File: config.mk
export PLATFORM = ihp-sg13g2
export DESIGN_NAME = inta_sequencer
export DESIGN_NICKNAME = d
export VERILOG_FILES = /design/src/rtl/inta_sequencer.sv
export SDC_FILE = /design/constraint.sdc
export NUM_CORES = 1
export LEC_CHECK = 0
export BUFFER_PORTS_ARGS = -buffer_cell sg13g2_buf_2
export CORE_AREA = 20 20 83 86
export CTS_CLUSTER_DIAMETER = 40
export DETAILED_ROUTE_END_ITERATION = 10
export DIE_AREA = 0 0 103 106
export PLACE_DENSITY = 0.81
export SLEW_MARGIN = 20
export SYNTH_ARGS = -nofsm -noshare
export SYNTH_HDL_FRONTEND = slang
export SYNTH_SLANG_ARGS = --single-unit
File: constraint.sdc
create_clock -name clock -period 2.5 [get_ports clock]
set_input_delay 0.5 -clock clock [delete_from_list [all_inputs] [get_ports clock]]
set_output_delay 0.5 -clock clock [all_outputs]
set_load 0.005 [all_outputs]
File: src/rtl/inta_sequencer.sv
// 8086-style interrupt acknowledge sequencer: two INTA pulses, vector capture, valid/ack handoff.
// Optional build macro INTA_SPURIOUS_EN runs the full cycle even if INT dropped before confirmation.
module inta_sequencer #(
    parameter int unsigned PULSE_CYCLES = 2,
    parameter int unsigned GAP_CYCLES   = 2
) (
    input  logic       clock,
    input  logic       reset,
    input  logic       INT,
    input  logic       int_enable,
    input  logic [7:0] data_bus,
    output logic       INTA,
    output logic [7:0] vector,
    output logic       vector_valid,
    input  logic       vector_ack,
    output logic       spurious,
    output logic       busy
);

    localparam logic [7:0] PULSE_LOAD = 8'(PULSE_CYCLES - 1);
    localparam logic [7:0] GAP_LOAD   = 8'(GAP_CYCLES - 1);

    typedef enum logic [2:0] {
        IDLE,
        SYNC,
        PULSE1,
        GAP,
        PULSE2,
        HOLD
    } state_t;

    state_t      state_q, state_d;
    logic [7:0]  cnt_q, cnt_d;
    logic        int_meta_q, int_meta_d;
    logic        int_sync_q, int_sync_d;
    logic        inta_q, inta_d;
    logic [7:0]  vector_q, vector_d;
    logic        valid_q, valid_d;
    logic        busy_q, busy_d;
`ifdef INTA_SPURIOUS_EN
    logic        spur_pend_q, spur_pend_d;
    logic        spurious_q, spurious_d;
`endif

    always_comb begin
        int_meta_d = INT;
        int_sync_d = int_meta_q;
        state_d    = state_q;
        cnt_d      = cnt_q;
        inta_d     = inta_q;
        vector_d   = vector_q;
        valid_d    = valid_q;
`ifdef INTA_SPURIOUS_EN
        spur_pend_d = spur_pend_q;
        spurious_d  = spurious_q;
`endif
        case (state_q)
            IDLE: begin
                if (int_sync_q && int_enable && !valid_q) begin
                    state_d = SYNC;
                end
            end
            SYNC: begin
                if (int_enable && int_sync_q) begin
                    state_d = PULSE1;
                    cnt_d   = PULSE_LOAD;
                    inta_d  = 1'b0;
`ifdef INTA_SPURIOUS_EN
                    spur_pend_d = 1'b0;
`endif
                end
`ifdef INTA_SPURIOUS_EN
                // The PIC answers a vanished request with its IR7 vector; run the cycle anyway.
                else if (int_enable) begin
                    state_d     = PULSE1;
                    cnt_d       = PULSE_LOAD;
                    inta_d      = 1'b0;
                    spur_pend_d = 1'b1;
                end
`endif
                else begin
                    state_d = IDLE;
                end
            end
            PULSE1: begin
                if (cnt_q == 8'd0) begin
                    state_d = GAP;
                    cnt_d   = GAP_LOAD;
                    inta_d  = 1'b1;
                end else begin
                    cnt_d = cnt_q - 8'd1;
                end
            end
            GAP: begin
                if (cnt_q == 8'd0) begin
                    state_d = PULSE2;
                    cnt_d   = PULSE_LOAD;
                    inta_d  = 1'b0;
                end else begin
                    cnt_d = cnt_q - 8'd1;
                end
            end
            PULSE2: begin
                // Vector is sampled on the final clock of the second pulse.
                if (cnt_q == 8'd0) begin
                    state_d  = HOLD;
                    inta_d   = 1'b1;
                    vector_d = data_bus;
                    valid_d  = 1'b1;
`ifdef INTA_SPURIOUS_EN
                    spurious_d = spur_pend_q;
`endif
                end else begin
                    cnt_d = cnt_q - 8'd1;
                end
            end
            HOLD: begin
                if (vector_ack) begin
                    state_d = IDLE;
                    valid_d = 1'b0;
`ifdef INTA_SPURIOUS_EN
                    spurious_d = 1'b0;
`endif
                end
            end
            default: begin
                state_d = IDLE;
                inta_d  = 1'b1;
                valid_d = 1'b0;
            end
        endcase
        busy_d = (state_d != IDLE);
    end

    always_ff @(posedge clock or posedge reset) begin
        if (reset) begin
            state_q    <= IDLE;
            cnt_q      <= 8'd0;
            int_meta_q <= 1'b0;
            int_sync_q <= 1'b0;
            inta_q     <= 1'b1;
            vector_q   <= 8'h00;
            valid_q    <= 1'b0;
            busy_q     <= 1'b0;
`ifdef INTA_SPURIOUS_EN
            spur_pend_q <= 1'b0;
            spurious_q  <= 1'b0;
`endif
        end else begin
            state_q    <= state_d;
            cnt_q      <= cnt_d;
            int_meta_q <= int_meta_d;
            int_sync_q <= int_sync_d;
            inta_q     <= inta_d;
            vector_q   <= vector_d;
            valid_q    <= valid_d;
            busy_q     <= busy_d;
`ifdef INTA_SPURIOUS_EN
            spur_pend_q <= spur_pend_d;
            spurious_q  <= spurious_d;
`endif
        end
    end

    assign INTA         = inta_q;
    assign vector       = vector_q;
    assign vector_valid = valid_q;
    assign busy         = busy_q;
`ifdef INTA_SPURIOUS_EN
    assign spurious     = spurious_q;
`else
    assign spurious     = 1'b0;
`endif

endmodule

==> results of run 1 <==
area by class of cell:
type                       count  area [um2]  area share (%)
inverter                       8        43.5            1.85
clock buffer                   5        45.4            1.92
sequential                    24        1180            49.8
multi-input combinational     77         835            35.4
timing repair buffer          29         252            10.7
tie                            1        7.26           0.308
power by group:
part	switching, uW	internal, uW	total (uW)
Clock	72.1	40.0	112
Combinational	7.57	5.89	13.5
Sequential	0.257	510	510
Total	79.9	556	636
layout by cell type (no fill, tap or decap), types with 2 or more instances in the layout:
cell,netlist,routed
nand2_1,10,10
mux2_1,9,9
nor3_1,3,3
or4_1,2,2
and2_1,7,7
buf_1,1,6
buf_2,1,28
inv_1,8,8
nor2b_1,3,3
a22oi_1,12,12
dfrbpq_1,24,24
nor2_1,3,3
or2_1,3,3
o21ai_1,13,13
nor4_1,2,2
worst max-delay path, delay by kind of cell (launching register included):
kind,cells,cell delay [ns]
AO/OA/AOI/OAI,2,0.45
buffers and inverters,1,0.16
flip-flops,1,0.23
AND/OR/NAND/NOR,3,0.42
per-stage QoR:
step | total power [uW] | utilization, % | setup slack, ns | hold slack [ns]
detailed placement | 534 | 61.3 | 1.08 | 0.186
CTS | 640 | 62.5 | 1.12 | 0.204
floorplan | 525 | - | 1.27 | 0.184
global placement | 533 | 61.3 | 1.10 | 0.185
finish | 636 | 62.5 | 1.10 | 0.203
global route | 651 | 62.5 | 0.934 | 0.211
state kept, by name, summed over array words and instances (netlist names):
signal        count
INTA              1
busy              1
cnt_q             8
int_meta_q        1
int_sync_q        1
state_q           3
vector            8
vector_valid      1
worst max path at each step:
stage,start,to,cells after the start
floorplan,int_enable,cnt_q[1],6
global placement,int_enable,cnt_q[2],6
detailed placement,int_enable,cnt_q[1],6
CTS,cnt_q[0],cnt_q[1],6
global route,cnt_q[0],cnt_q[1],6
finish,cnt_q[0],cnt_q[1],6
layer usage:
metal	vias to the layer above	wire length [um]	global-route usage, %
Metal5	-	0	0
Metal3	29	1540	7.11
Metal1	480	-	-
Metal4	0	128	0
Metal2	415	1910	14.1
cell families (layout without fill, tap and decap cells):
family                 count (synthesis)  after routing  synth area share, %
AND/OR/NAND/NOR                       41             41                 18.2
multiplexers                           9              9                 7.56
buffers and inverters                 15             42                 6.56
AO/OA/AOI/OAI                         27             27                 12.8
flip-flops                            24             24                 54.5
other                                  1              1                0.336
==> out/metrics.yaml, run 1 <==
status: "completed"
grt_usage_pct: 5.04
fin_area_um2: 2360
critical_path_class: "flip-flop to flip-flop"
io_buffers: 23
grt_pass1_wl_mm: 5.90
antenna_found_initial: 0
final_cell_count_no_fill: 144
syn-cell-area_um2: 2160
gp_congestion: 0.529
skew_ns: 0.0135
slowest_stage: "a22oi_1"
period_minus_slack_ns: 1.40
cts_buffer_depth: 2
synth_seq_area_share_pct: 54.5
fp.coreArea_um2: 3770
postSynthCellCount: 117
grt_pass1_vias: 923
place_area_um2: 2310
crit_arrival_ns: 1.45
area_delta_synth_final_pct: 9.24
n_antenna_cell: 0
synth_largest_area_cell: "dfrbpq_1"
postCtsSetupRepairBufs: 0
hpwl_mm: 2.85
reg2reg_to: "cnt_q[1]"
ir_drop_mv: 1.65
max_stage_delay_ns: 0.31
die_area_um2: 10900
htree_levels: 2
slew_headroom_pct: 85.2
vias: 924
n_fill_cell: 185
fmax_ghz: 0.716
reg2regPathDepth: 6
drtIter0Drc: 108
cp_max_fo: 8
fin_nets: 159
synth_common_cells: "dfrbpq_1 (24), o21ai_1 (13), a22oi_1 (12)"
hold_viol_final: 0
n_tap_cell: 0
die_y_um: 106
clk_pin_slew_worst_paths_ns: 0.06
path_cells: "or4_1, buf_1, nor2_2, a22oi_1, nand2b_2, o21ai_1"
cts_root_buffer: "buf_2"
viasPerCell: 6.42
clock_latency_ns: 0.20
grt_start_max_net_pins: 9
start_util_pct: 57.2
cts.sinks: 24
synth_ff_type: "dfrbpq_1"
rrSetupSlack_ns: 1.10
drv_cap: 0
antenna_left: 0
leakagePower_uw: 0.103
dp_cells: 139
drive_gt1_share_pct: 24.3
synth-seq-cells: 24
grt_overflow: 0
wl_per_cell_um: 24.8
crit_path_end_kind: "flip-flop"
io-pin-count: 25
drc: 0
netlist_top_cells_area: "dfrbpq_1 (54%), mux2_1 (7.6%), a22oi_1 (6.0%), o21ai_1 (5.5%), nand2_1 (3.4%)"
cts_resized: 0
crit_required_ns: 2.55
min-delay-path-class: "flip-flop to flip-flop"
tns_ns: 0
yosysMostFrequentCell: "dfrbpq_1"
period_share_pct: 55.9
slew_violations: 0
routed_wl_mm: 3.58
std_cell_rows: 16
drv_fanout: 0
ys_warn_count: 1
yosys.cell_types.count: 28
die_w_um: 103
syn_avg_cell_area_um2: 18.5
r2r-start: "cnt_q[0]"
hold_path_end: "int_sync_q"
holdPathStages: 0
cellPowerDensity_nw_per_um2: 270
synth_nets: 130
cts_tree: "built"
dr.pass1.iters: 4
setup_viol: 0
cp-start-kind: "flip-flop"
worst-slew-pin-transition_ns: 0.372
cts_hold_buf: 0
cts_buffers: 5
yosys.area.top_type_share_pct: 54.5
worstHoldStart: "int_meta_q"
rsz0062_at_grt: "false"
No activity file was read; power rests on OpenSTA's default activity.
==> inputs of run 2 (changes only) <==
--- a/config.mk
+++ b/config.mk
@@ -6,11 +6,11 @@
 export NUM_CORES = 1
 export LEC_CHECK = 0
 export BUFFER_PORTS_ARGS = -buffer_cell sg13g2_buf_2
-export CORE_AREA = 20 20 83 86
+export CORE_MARGIN = 20
+export CORE_UTILIZATION = 49
 export CTS_CLUSTER_DIAMETER = 40
 export DETAILED_ROUTE_END_ITERATION = 10
-export DIE_AREA = 0 0 103 106
-export PLACE_DENSITY = 0.81
+export PLACE_DENSITY = 0.76
 export SLEW_MARGIN = 20
 export SYNTH_ARGS = -nofsm -noshare
 export SYNTH_HDL_FRONTEND = slang
==> constraint.sdc (replaced) <==
create_clock -name clock -period 1.15 [get_ports clock]
set_input_delay 0.23 -clock clock [delete_from_list [all_inputs] [get_ports clock]]
set_output_delay 0.23 -clock clock [all_outputs]
set_load 0.005 [all_outputs]
==> run 2 against run 1 <==
Against the previous run:
- register-to-register slack got worse by 1.1 ns
- final cell count is 12% higher
- clock power up 130%
- hold slack got worse by 0.091 ns
- non-clock buffer count grew 17
- via count up 4.1%
- clock-buffer cell count unchanged
- die area grew 3.7%
==> out/metrics.yaml, run 2 (same netlist as run 1, synthesis figures left out) <==
rsz0062_at_grt: "true"
io-pin-count: 25
grt_start_max_net_pins: 9
layout_commonest_cell: "buf_2"
grt_usage_pct: 4.93
p_int_uw: 1210
crit_arrival_ns: 1.19
antenna_left: 0
cts_root_buffer: "buf_2"
drtIter0Drc: 82
metal3_usage_pct: 7.31
skew_ns: 0.00420
slew_violations: 0
period_minus_slack_ns: 1.12
wl_per_cell_um: 24.2
setup_viol: 0
clock_latency_ns: 0.20
p_sw_uw: 182
layout_setup_ws_ns: 0.0269
fin_nets: 176
utilization_pct: 64.3
worstHoldStart: "INT"
final_cell_count_no_fill: 161
metal4_usage_pct: 0
busiest_layer: "Metal2"
r2r-start: "state_q[1]"
cts_buffer_depth: 2
comb_power_share_pct: 2.3
critical_path_class: "flip-flop to flip-flop"
grt_pass1_vias: 951
slowest_stage: "dfrbpq_1"
std_cell_rows: 16
dr.pass1.iters: 4
final_cell_mix: "buf_2 (31), dfrbpq_1 (21), buf_1 (16), o21ai_1 (13), a22oi_1 (12)"
critPathLaunch: "state_q[1]"
crit_required_ns: 1.22
cts_buffers: 5
period_share_pct: 97.7
cp-start-kind: "flip-flop"
grt_overflow: 0
start_util_pct: 54.3
area_delta_synth_final_pct: 18.5
gp_congestion: 0.509
p_sw_share_pct: 13.1
die_w_um: 106
die_area_um2: 11300
pwr-share-seq_pct: 79.6
dp_slack_ns: 0.0115
cts_tree: "built"
clk_pin_slew_worst_paths_ns: 0.07
cp_max_fo: 6
drv_cap: 0
hold_viol_final: 0
tns_ns: 0
fmax_ghz: 0.890
n_tap_cell: 0
crit_path_end_kind: "flip-flop"
drc: 0
n_antenna_cell: 0
slew_headroom_pct: 91.1
path_cells: "nor2b_1, a221oi_1, a21o_2, nand2b_2, o21ai_1"
status: "completed"
antenna_found_initial: 0
ir_drop_mv: 5.78
drv_fanout: 0
die_y_um: 106
drive_gt1_share_pct: 29.2
leakagePower_uw: 0.104
max_stage_delay_ns: 0.24
hpwl_mm: 2.99
cellPowerDensity_nw_per_um2: 545
routed_wl_mm: 3.90
cts.sinks: 24
worst-slew-pin-transition_ns: 0.224
fp.coreArea_um2: 3980
htree_levels: 2
use_metal2_pct: 13.2
min-delay-path-class: "primary input to flip-flop"
vias: 962
io_buffers: 23
grt_pass1_wl_mm: 6.00
viasPerCell: 5.98
dp_cells: 155
clock_power_share_pct: 18.1
==> run 2: worst max-delay path: cells and delay by family, from the launching register on <==
family | cells | cell delay, ns
DFF | 1 | 0.24
and+or+nand+nor | 2 | 0.35
AOI/OAI and AO/OA | 3 | 0.40
==> run 2: timing repair <==
action / in CTS / in global routing
setup endpoints to repair: 8 / 17
gates resized for setup: 1 / 10
hold buffers: 0 / 0
setup buffers: 0 / 1
pin swaps: 0 / 5
hold endpoints to repair: 0 / 0
==> run 2: final timing paths <==
check | slack [ns] | end | cells past startpoint
setup / recovery | 0.03 | cnt_q[3] | 5
hold / removal | 0.11 | int_meta_q | 1
setup reg to reg | 0.03 | cnt_q[3] | 5
hold reg to reg | 0.21 | int_sync_q | 0
max in group asynchronous | 0.51 | cnt_q[6] | 4
min in group asynchronous | 0.39 | vector[5] | 2
==> run 2: power groups by stage <==
stage          Clock (uW)  Combinational, uW  Sequential [uW]
6_report              252               32.7             1110
5_1_grt               296               35.4             1100
4_1_cts               261               33.3             1110
3_5_place_dp            0               33.2             1130
3_3_place_gp            0               31.9             1130
2_1_floorplan           0               10.9             1130
==> run 2: routing by layer <==
layer / routed length, um / up-vias / share of wire (%)
Metal1: - / 518 / -
Metal2: 2290 / 421 / 59
Metal3: 1510 / 23 / 39
Metal4: 96 / 0 / 2.5
Metal5: 0 / - / 0
==> run 2: area by class of cell <==
| type | instances | area (um2) |
|---|---|---|
| Multi-Input combinational cell | 77 | 844 |
| Inverter | 8 | 43.5 |
| Sequential cell | 24 | 1180 |
| Tie cell | 1 | 7.26 |
| Fill cell | 202 | 1420 |
| Clock buffer | 5 | 45.4 |
| Timing Repair Buffer | 46 | 437 |
==> run 2: metrics by stage <==
| stage | power, uW | instance area (um2) | hold slack [ns] |
|---|---|---|---|
| finish | 1390 | 2560 | 0.112 |
| global route | 1440 | 2560 | 0.0860 |
| CTS | 1400 | 2500 | 0.105 |
| detailed placement | 1160 | 2450 | 0.190 |
| global placement | 1160 | 2450 | 0.184 |
| floorplan | 1140 | 2160 | 0.184 |
==> inputs of run 3 (changes only) <==
--- a/config.mk
+++ b/config.mk
@@ -10,6 +10,7 @@
 export CORE_UTILIZATION = 49
 export CTS_CLUSTER_DIAMETER = 40
 export DETAILED_ROUTE_END_ITERATION = 10
+export MAX_ROUTING_LAYER = Metal4
 export PLACE_DENSITY = 0.76
 export SLEW_MARGIN = 20
 export SYNTH_ARGS = -nofsm -noshare
==> run 3 against run 2 <==
Against the previous run:
- largest cell class unchanged
- clock-buffer cell count unchanged
- hold slack gained 0.00056 ns
- maximum frequency barely moved
- setup slack lost 0.0010 ns
- global-route usage rose by 2.0 points
- utilization stayed put
- critical endpoint unchanged
- critical path type unchanged
- sequential share of layout area unchanged
- design area unchanged
- largest power group unchanged
- wire length decreased by 0.41%
- final cell count unchanged
- register-to-register slack about the same
==> out/metrics.yaml, run 3 (same netlist as run 1, synthesis figures left out) <==
status: "completed"
slew_headroom_pct: 91.2
drive_gt1_share_pct: 29.2
drtIter0Drc: 81
cts_buffers: 5
cellPowerDensity_nw_per_um2: 545
metal4_usage_pct: 0
crit_path_end_kind: "flip-flop"
fin_area_um2: 2560
wl_metal4_um: 114
p_sw_uw: 183
n_antenna_cell: 0
setup_viol: 0
place_area_um2: 2450
period_share_pct: 97.7
wl_per_cell_um: 24.1
grt_usage_pct: 6.89
tns_ns: 0
critical_path_class: "flip-flop to flip-flop"
antenna_left: 0
die_w_um: 106
io-pin-count: 25
drc: 0
viasPerCell: 6.02
io_buffers: 23
p_sw_share_pct: 13.1
clock_latency_ns: 0.20
grt_start_max_net_pins: 9
ir_drop_mv: 5.77
grt_overflow: 0
die_area_um2: 11300
worst-slew-pin-transition_ns: 0.220
layout_setup_ws_ns: 0.0259
hpwl_mm: 2.99
die_y_um: 106
cts_root_buffer: "buf_2"
clock_power_share_pct: 18.1
vias: 969
std_cell_rows: 16
cp-start-kind: "flip-flop"
dp_slack_ns: 0.0115
htree_levels: 2
n_tap_cell: 0
grt_pass1_vias: 955
rsz0062_at_grt: "true"
dp_cells: 155
final_cell_count_no_fill: 161
antenna_found_initial: 0
cts_buffer_depth: 2
metal2_length_mm: 2.25
metal3_usage_pct: 7.28
drv_fanout: 0
grt_pass1_wl_mm: 6.03
comb_power_share_pct: 2.3
p_int_uw: 1210
min-delay-path-class: "primary input to flip-flop"
cts_tree: "built"
layout_commonest_cell: "buf_2"
gp_congestion: 0.629
start_util_pct: 54.3
cts.sinks: 24
use_metal2_pct: 13.3
wl_metal3_mm: 1.52
routed_wl_mm: 3.88
hold_viol_final: 0
pwr-share-seq_pct: 79.5
dr.pass1.iters: 4
busiest_layer: "Metal2"
area_delta_synth_final_pct: 18.5
fmax_ghz: 0.890
leakagePower_uw: 0.104
skew_ns: 0.00446
slew_violations: 0
crit_required_ns: 1.22
drv_cap: 0
clk_pin_slew_worst_paths_ns: 0.07
final_cell_mix: "buf_2 (31), dfrbpq_1 (21), buf_1 (16), o21ai_1 (13), a22oi_1 (12)"
fin_nets: 176
cp_max_fo: 6
fp.coreArea_um2: 3980
period_minus_slack_ns: 1.12
crit_arrival_ns: 1.19
-- run 3: cell counts in the layout (fill, tap and decap cells not counted) --
Identical to the previous run, type by type.
-- run 3: power by group through the flow --
stage,logic [uW],registers (uW),clock network [uW]
after floorplan,10.9,1130,0
after global placement,31.9,1130,0
after detailed placement,33.2,1130,0
after CTS,33.3,1110,261
after global routing,35.4,1100,296
final,32.7,1110,253
-- run 3: critical path, cell delays in order, from the launching register on --
cell      delay (ns)
dfrbpq_1        0.24
nor2b_1         0.17
a221oi_1        0.09
a21o_2          0.19
nand2b_2        0.18
o21ai_1         0.13
-- run 3: through the flow --
step	power (uW)	hold WS, ns	utilization (%)
2_1_floorplan	1140	0.184	-
3_3_place_gp	1160	0.184	61.7
5_1_grt	1440	0.0860	64.3
6_report	1390	0.113	64.3
3_5_place_dp	1160	0.190	61.7
4_1_cts	1400	0.105	62.9
-- run 3: layer usage --
metal	vias to the layer above	share of wire (%)
Metal4	0	2.9
Metal3	24	39
Metal1	518	-
Metal5	-	0
Metal2	427	58
-- run 3: final cells by class --
| class | count | area (um2) |
|---|---|---|
| multi-input cells | 77 | 844 |
| fillers | 202 | 1420 |
| clock buffers | 5 | 45.4 |
| inverters | 8 | 43.5 |
| repair buffers | 46 | 437 |
| flip-flops and latches | 24 | 1180 |
| tie cells | 1 | 7.26 |
-- run 3: repair_timing --
action                                  CTS  global route
gates resized for setup                   1            10
endpoints found under the setup margin    8            17
hold buffers                              0             0
pin swaps                                 0             5
setup buffers                             0             1
-- run 3: path summary, 6_finish.rpt --
kind / to / start / slack, ns / cells after the start
max: cnt_q[3] / state_q[1] / 0.03 / 5
min: int_meta_q / INT / 0.11 / 1
max reg2reg: cnt_q[3] / state_q[1] / 0.03 / 5
min reg2reg: int_sync_q / int_meta_q / 0.21 / 0
max in group asynchronous: cnt_q[6] / reset / 0.51 / 4
min in group asynchronous: vector[5] / reset / 0.39 / 2
